## config.mk

```make
export PLATFORM = asap7
export DESIGN_NAME = if_fetch_unit
export DESIGN_NICKNAME = d
export VERILOG_FILES = /design/src/rtl/if_fetch_unit_pkg.sv /design/src/rtl/if_fifo.sv /design/src/rtl/if_fetch_unit.sv
export SDC_FILE = /design/constraint.sdc
export NUM_CORES = 1
export LEC_CHECK = 0
export BUFFER_PORTS_ARGS = -buffer_cell BUFx2_ASAP7_75t_R
export CAP_MARGIN = 40
export CELL_PAD_IN_SITES_DETAIL_PLACEMENT = 1
export CELL_PAD_IN_SITES_GLOBAL_PLACEMENT = 2
export CORE_MARGIN = 1.2
export CORE_UTILIZATION = 30
export CORNER = WC
export DETAILED_ROUTE_END_ITERATION = 8
export PLACE_DENSITY_LB_ADDON = 0.1
export SYNTH_ARGS = -nofsm -noshare
export SYNTH_HDL_FRONTEND = slang
export SYNTH_SLANG_ARGS = --single-unit
```

## constraint.sdc

```tcl
# times in ps, capacitances in fF
create_clock -name clk -period 602 [get_ports clk]
set_clock_uncertainty 15 [all_clocks]
set_input_delay 120.4 -clock clk [delete_from_list [all_inputs] [get_ports clk]]
set_output_delay 120.4 -clock clk [all_outputs]
set_load 2 [all_outputs]
```

## src/rtl/if_fetch_unit_pkg.sv

```systemverilog
// Shared fetch-path constants and the buffered {pc, instr} entry layout.
// Also the single home of the data width, ROM depth and default reset PC.
package if_fetch_unit_pkg;

  localparam int unsigned DATA_WIDTH       = 32;
  localparam int unsigned ROM_DEPTH        = 1024;
  localparam int unsigned PC_W             = 32;
  localparam logic [31:0] DEFAULT_RESET_PC = 32'h0000_0000;

  typedef struct packed {
    logic [PC_W-1:0]       pc;
    logic [DATA_WIDTH-1:0] instr;
  } fetch_entry_t;

  localparam int unsigned ENTRY_W = $bits(fetch_entry_t);

endpackage

```

## src/rtl/if_fifo.sv

```systemverilog
// Synchronous FIFO with flush; full/empty and head data are combinational views
// of the pointer/storage registers.
module if_fifo #(
  parameter int unsigned DEPTH = 2,
  parameter int unsigned WIDTH = 64
) (
  input  logic             clk,
  input  logic             rstn,
  input  logic             flush,
  input  logic             push,
  input  logic [WIDTH-1:0] wdata,
  input  logic             pop,
  output logic [WIDTH-1:0] rdata_c,
  output logic             full_c,
  output logic             empty_c
);

  localparam int unsigned PTR_W = (DEPTH > 1) ? $clog2(DEPTH) : 1;

  logic [PTR_W:0]   wptr;
  logic [PTR_W:0]   rptr;
  logic [WIDTH-1:0] mem [DEPTH];
  logic             do_push;
  logic             do_pop;

  assign empty_c = (wptr == rptr);
  assign full_c  = (wptr[PTR_W] != rptr[PTR_W]) &&
                   (wptr[PTR_W-1:0] == rptr[PTR_W-1:0]);
  assign do_pop  = pop & ~empty_c;
  // A full FIFO may still accept a push when its head leaves in the same cycle.
  assign do_push = push & (~full_c | do_pop);
  assign rdata_c = mem[rptr[PTR_W-1:0]];

  always_ff @(posedge clk or negedge rstn) begin
    if (!rstn) begin
      wptr <= '0;
      rptr <= '0;
    end else if (flush) begin
      wptr <= '0;
      rptr <= '0;
    end else begin
      if (do_push) wptr <= wptr + (PTR_W+1)'(1);
      if (do_pop)  rptr <= rptr + (PTR_W+1)'(1);
    end
  end

  // Storage needs no reset: it is only observed through a non-empty head.
  always_ff @(posedge clk) begin
    if (do_push && !flush) mem[wptr[PTR_W-1:0]] <= wdata;
  end

endmodule

```

## src/rtl/if_fetch_unit.sv

```systemverilog
// Instruction fetch between the ROM and the core: sequential PC, prefetch FIFO,
// and redirect-driven flush/refetch.
module if_fetch_unit
  import if_fetch_unit_pkg::*;
#(
  parameter int unsigned FIFO_DEPTH = 2,
  parameter logic [31:0] RESET_PC   = DEFAULT_RESET_PC,
  parameter int unsigned ADDR_W     = $clog2(ROM_DEPTH)
) (
  input  logic                  clk,
  input  logic                  rstn,
  input  logic                  fetch_en_i,
  output logic [ADDR_W-1:0]     rom_addr_o,
  input  logic [DATA_WIDTH-1:0] rom_data_i,
  input  logic                  redirect_i,
  input  logic [31:0]           redirect_pc_i,
  output logic                  instr_valid_o,
  input  logic                  instr_ready_i,
  output logic [DATA_WIDTH-1:0] instr_o,
  output logic [31:0]           instr_pc_o
);

  logic [31:0]  fetch_pc;
  logic         full_c;
  logic         empty_c;
  logic         push_c;
  logic         pop_c;
  fetch_entry_t wr_entry;
  fetch_entry_t rd_entry;

  assign rom_addr_o    = fetch_pc[ADDR_W+1:2];
  assign instr_valid_o = ~empty_c;
  assign pop_c         = instr_valid_o & instr_ready_i;
  assign push_c        = fetch_en_i & ~redirect_i & (~full_c | pop_c);
  assign wr_entry      = '{pc: fetch_pc, instr: rom_data_i};
  assign instr_o       = instr_valid_o ? rd_entry.instr : '0;
  assign instr_pc_o    = instr_valid_o ? rd_entry.pc    : '0;

  // Redirect wins over sequential advance and aligns the target to a word.
  always_ff @(posedge clk or negedge rstn) begin
    if (!rstn) begin
      fetch_pc <= RESET_PC;
    end else if (redirect_i) begin
      fetch_pc <= redirect_pc_i & ~32'd3;
    end else if (push_c) begin
      fetch_pc <= fetch_pc + 32'd4;
    end
  end

  if_fifo #(
    .DEPTH (FIFO_DEPTH),
    .WIDTH (ENTRY_W)
  ) u_fifo (
    .clk     (clk),
    .rstn    (rstn),
    .flush   (redirect_i),
    .push    (push_c),
    .wdata   (wr_entry),
    .pop     (pop_c),
    .rdata_c (rd_entry),
    .full_c  (full_c),
    .empty_c (empty_c)
  );

endmodule

```

==> metrics.cfg <==
[run_status]
outcome = finished, violations left
violations = setup timing

[sta]
slew_viol_final = 0
hold_viol = 0
rsz0062_at_grt = true
fmax_mhz = 1650
tightest_slew_ps = 221
fin_ws_ps = -2.40
min_period_ps = 604
fin_crit_sh = 1.00
setup_viol = 12
fin_tns_setup_ps = -12.6
maxSlewHeadroom = 0.308

[grt]
grt_use_total = 0.0737
use_m3 = 0.145
grt_pass1_wl_um = 4400
grt_busiest_layer = M2
first_global_vias = 7750
grt_max_degree = 48
use_m2 = 0.173
gr-total-overflow = 0
use_m4 = 0.0246

[setup_path]
arrival_ps = 469
critPathKind = register to primary output
crit_path_start_kind = register
cp-end-kind = primary output
crit_fanout = 12
required_ps = 467

[clock_tree]
clkTransAtPathRegs_ps = 24
root_buffer = BUFx4
cts_sinks = 158
cts.htree.levels = 4
clockBufferDepth = 2
clk_latency_ps = 126
numCtsBuffers = 17
tritoncts = done

[logic_synthesis]
ys_top_cells_by_count = 157 x NAND2x1, 132 x BUFx2, 124 x DFFHQNx1, 105 x INVx1, 94 x OA21x2
seq_area_frac_synth = 0.424
syn_area_per_cell_um2 = 0.125
synth_async_sr_flop_share = 0.215
synthTopCellsByArea = DFFHQNx1 31%, NAND2x1 12%, DFFASRHQNx1 11%
synth_largest_area_cell = DFFHQNx1
synth_top_area_frac = 0.313
synthCells = 926
yosys_warnings = 1
ys_types = 31
synth_seq_cells = 158
ys.flop_type = DFFHQNx1
syn_area_um2 = 116
synth.most_common_cell = NAND2x1

[finish]
layout-drive-gt1-share = 0.408
syn_to_final_growth_pct = 16.3
final_nets = 1093
multi_input_area_um2 = 52.1
antenna_cells = 0
final_core_util = 0.354
regArea_um2 = 49.0
fillers = 2242

[detailed_routing]
drtIter0Drc = 137
first_pass_iters = 3
avgViaCountPerCell = 6.80
drc = 0
vias = 8036
ant_nets = 0
finalWirelength_um = 2930
wl_per_cell_um = 2.48

[die]
dieArea_um2 = 485
start_util = 0.304
ios = 144
rows = 72
fp.dieH_um = 22.0
fp.dieW_um = 22.0
core_um2 = 380

[power]
total_leakage_power_nw = 1560
powerDensity_nw_per_um2 = 8160
peakVddDrop_v = 0.00179

[place]
gp_congestion = 0.527
io_buffers = 139
dpl.hpwl_um = 1940

[worst_hold_path]
hold_path.class = input port to asynchronous set/reset pin

[job]
max_cap_violations = 0

## kinds of logic after synthesis
logic type	synth area share
AOI/OAI and AO/OA	0.238
other	0.000757
and+or+nand+nor	0.203
xor gates and xnor gates	0.00832
DFF	0.424
buffers and inverters	0.125
## worst max-delay path: stages (launching register included)
cell and delay [ps]:
DFFASRHQNx1 103, XNOR2x2 67, NAND2x2 41, BUFx10 51
OA211x2 43, BUFx2 34
## timing repair
| item | 4_1_cts | 5_1_grt |
|---|---|---|
| setup buffers | 8 | 0 |
| cloned | 4 | 0 |
| gates resized for setup | 122 | 5 |
| endpoints found under the setup margin | 63 | 63 |
| hold buffers | 0 | 0 |
| pin swaps | 1 | 0 |
## cells in the final DEF, fill, tap and decap left out, types with 2 or more instances in the layout
master	instances
NAND2x1	156
DFFHQNx1	124
BUFx2	114
INVx1	105
OA21x2	94
AO21x1	69
OA211x2	63
BUFx6f	59
AND2x2	40
DFFASRHQNx1	34
TIEHIx1	34
BUFx10	20
OR3x1	18
OR4x1	14
AO32x1	13
AO221x1	11
NOR2x1	7
OR2x2	6
BUFx3	6
XNOR2x2	5
AND3x1	5
OR5x1	4
AND4x1	4
INVx3	4
NOR3x1	3
AOI21x1	3
AND5x1	3
INVx5	3
AOI211x1	2
AO222x2	2
AO22x1	2
TIELOx1	2
BUFx4f	2
## where the power goes
part	internal (W)	total [W]	switching, W	leakage, nW
clock	0.000121	0.000217	0.0000958	98.4
sequential	0.000359	0.000399	0.0000397	473
combinational	0.000273	0.000481	0.000207	988
## per-layer routing
layer  wire [µm]  vias up  share of wire
M7             0        -              0
M6             0        0              0
M5            73        0          0.025
M4           155       79          0.053
M3          1380      264           0.47
M2          1320     4521           0.45
M1             -     3172              -
## area by class of cell
type	instances	area share
Clock inverter	7	0.00445
Inverter	105	0.0342
Multi-Input combinational cell	527	0.387
Clock buffer	25	0.0330
Tie cell	36	0.0117
Sequential cell	158	0.365
Timing Repair Buffer	179	0.133
Tap cell	144	0.0312
## stage by stage
stage	std cells	setup slack (ps)	area [µm²]	hold slack [ps]	power, W
floorplan	960	94.1	117	64.0	0.000754
global placement	1137	69.9	124	65.8	0.000806
detailed placement	1137	69.7	124	67.5	0.000807
CTS	1181	-16.0	134	3.44	0.00111
global route	1181	-32.1	134	1.05	0.00114
finish	1181	-2.40	134	6.62	0.00110
## state kept, by name, indices dropped and copies added, names as in the netlist
signal and flops:
fetch_pc 30, u_fifo.mem 124, u_fifo.rptr 2, u_fifo.wptr 2
## path summary, 6_finish.rpt
path                              startpoint           endpoint  slack [ps]  cells after the start
hold / removal                          rstn       fetch_pc[13]           7                      1
setup reg to reg              u_fifo.rptr[0]       fetch_pc[20]          34                      8
min in group clk               rom_data_i[3]   u_fifo.mem[0][3]          17                      2
max in group asynchronous               rstn       fetch_pc[11]         421                      2
hold reg to reg            u_fifo.mem[1][53]  u_fifo.mem[1][53]          67                      1
setup / recovery              u_fifo.rptr[0]         instr_o[4]          -2                      5
Power figures use the tool's default switching activity.
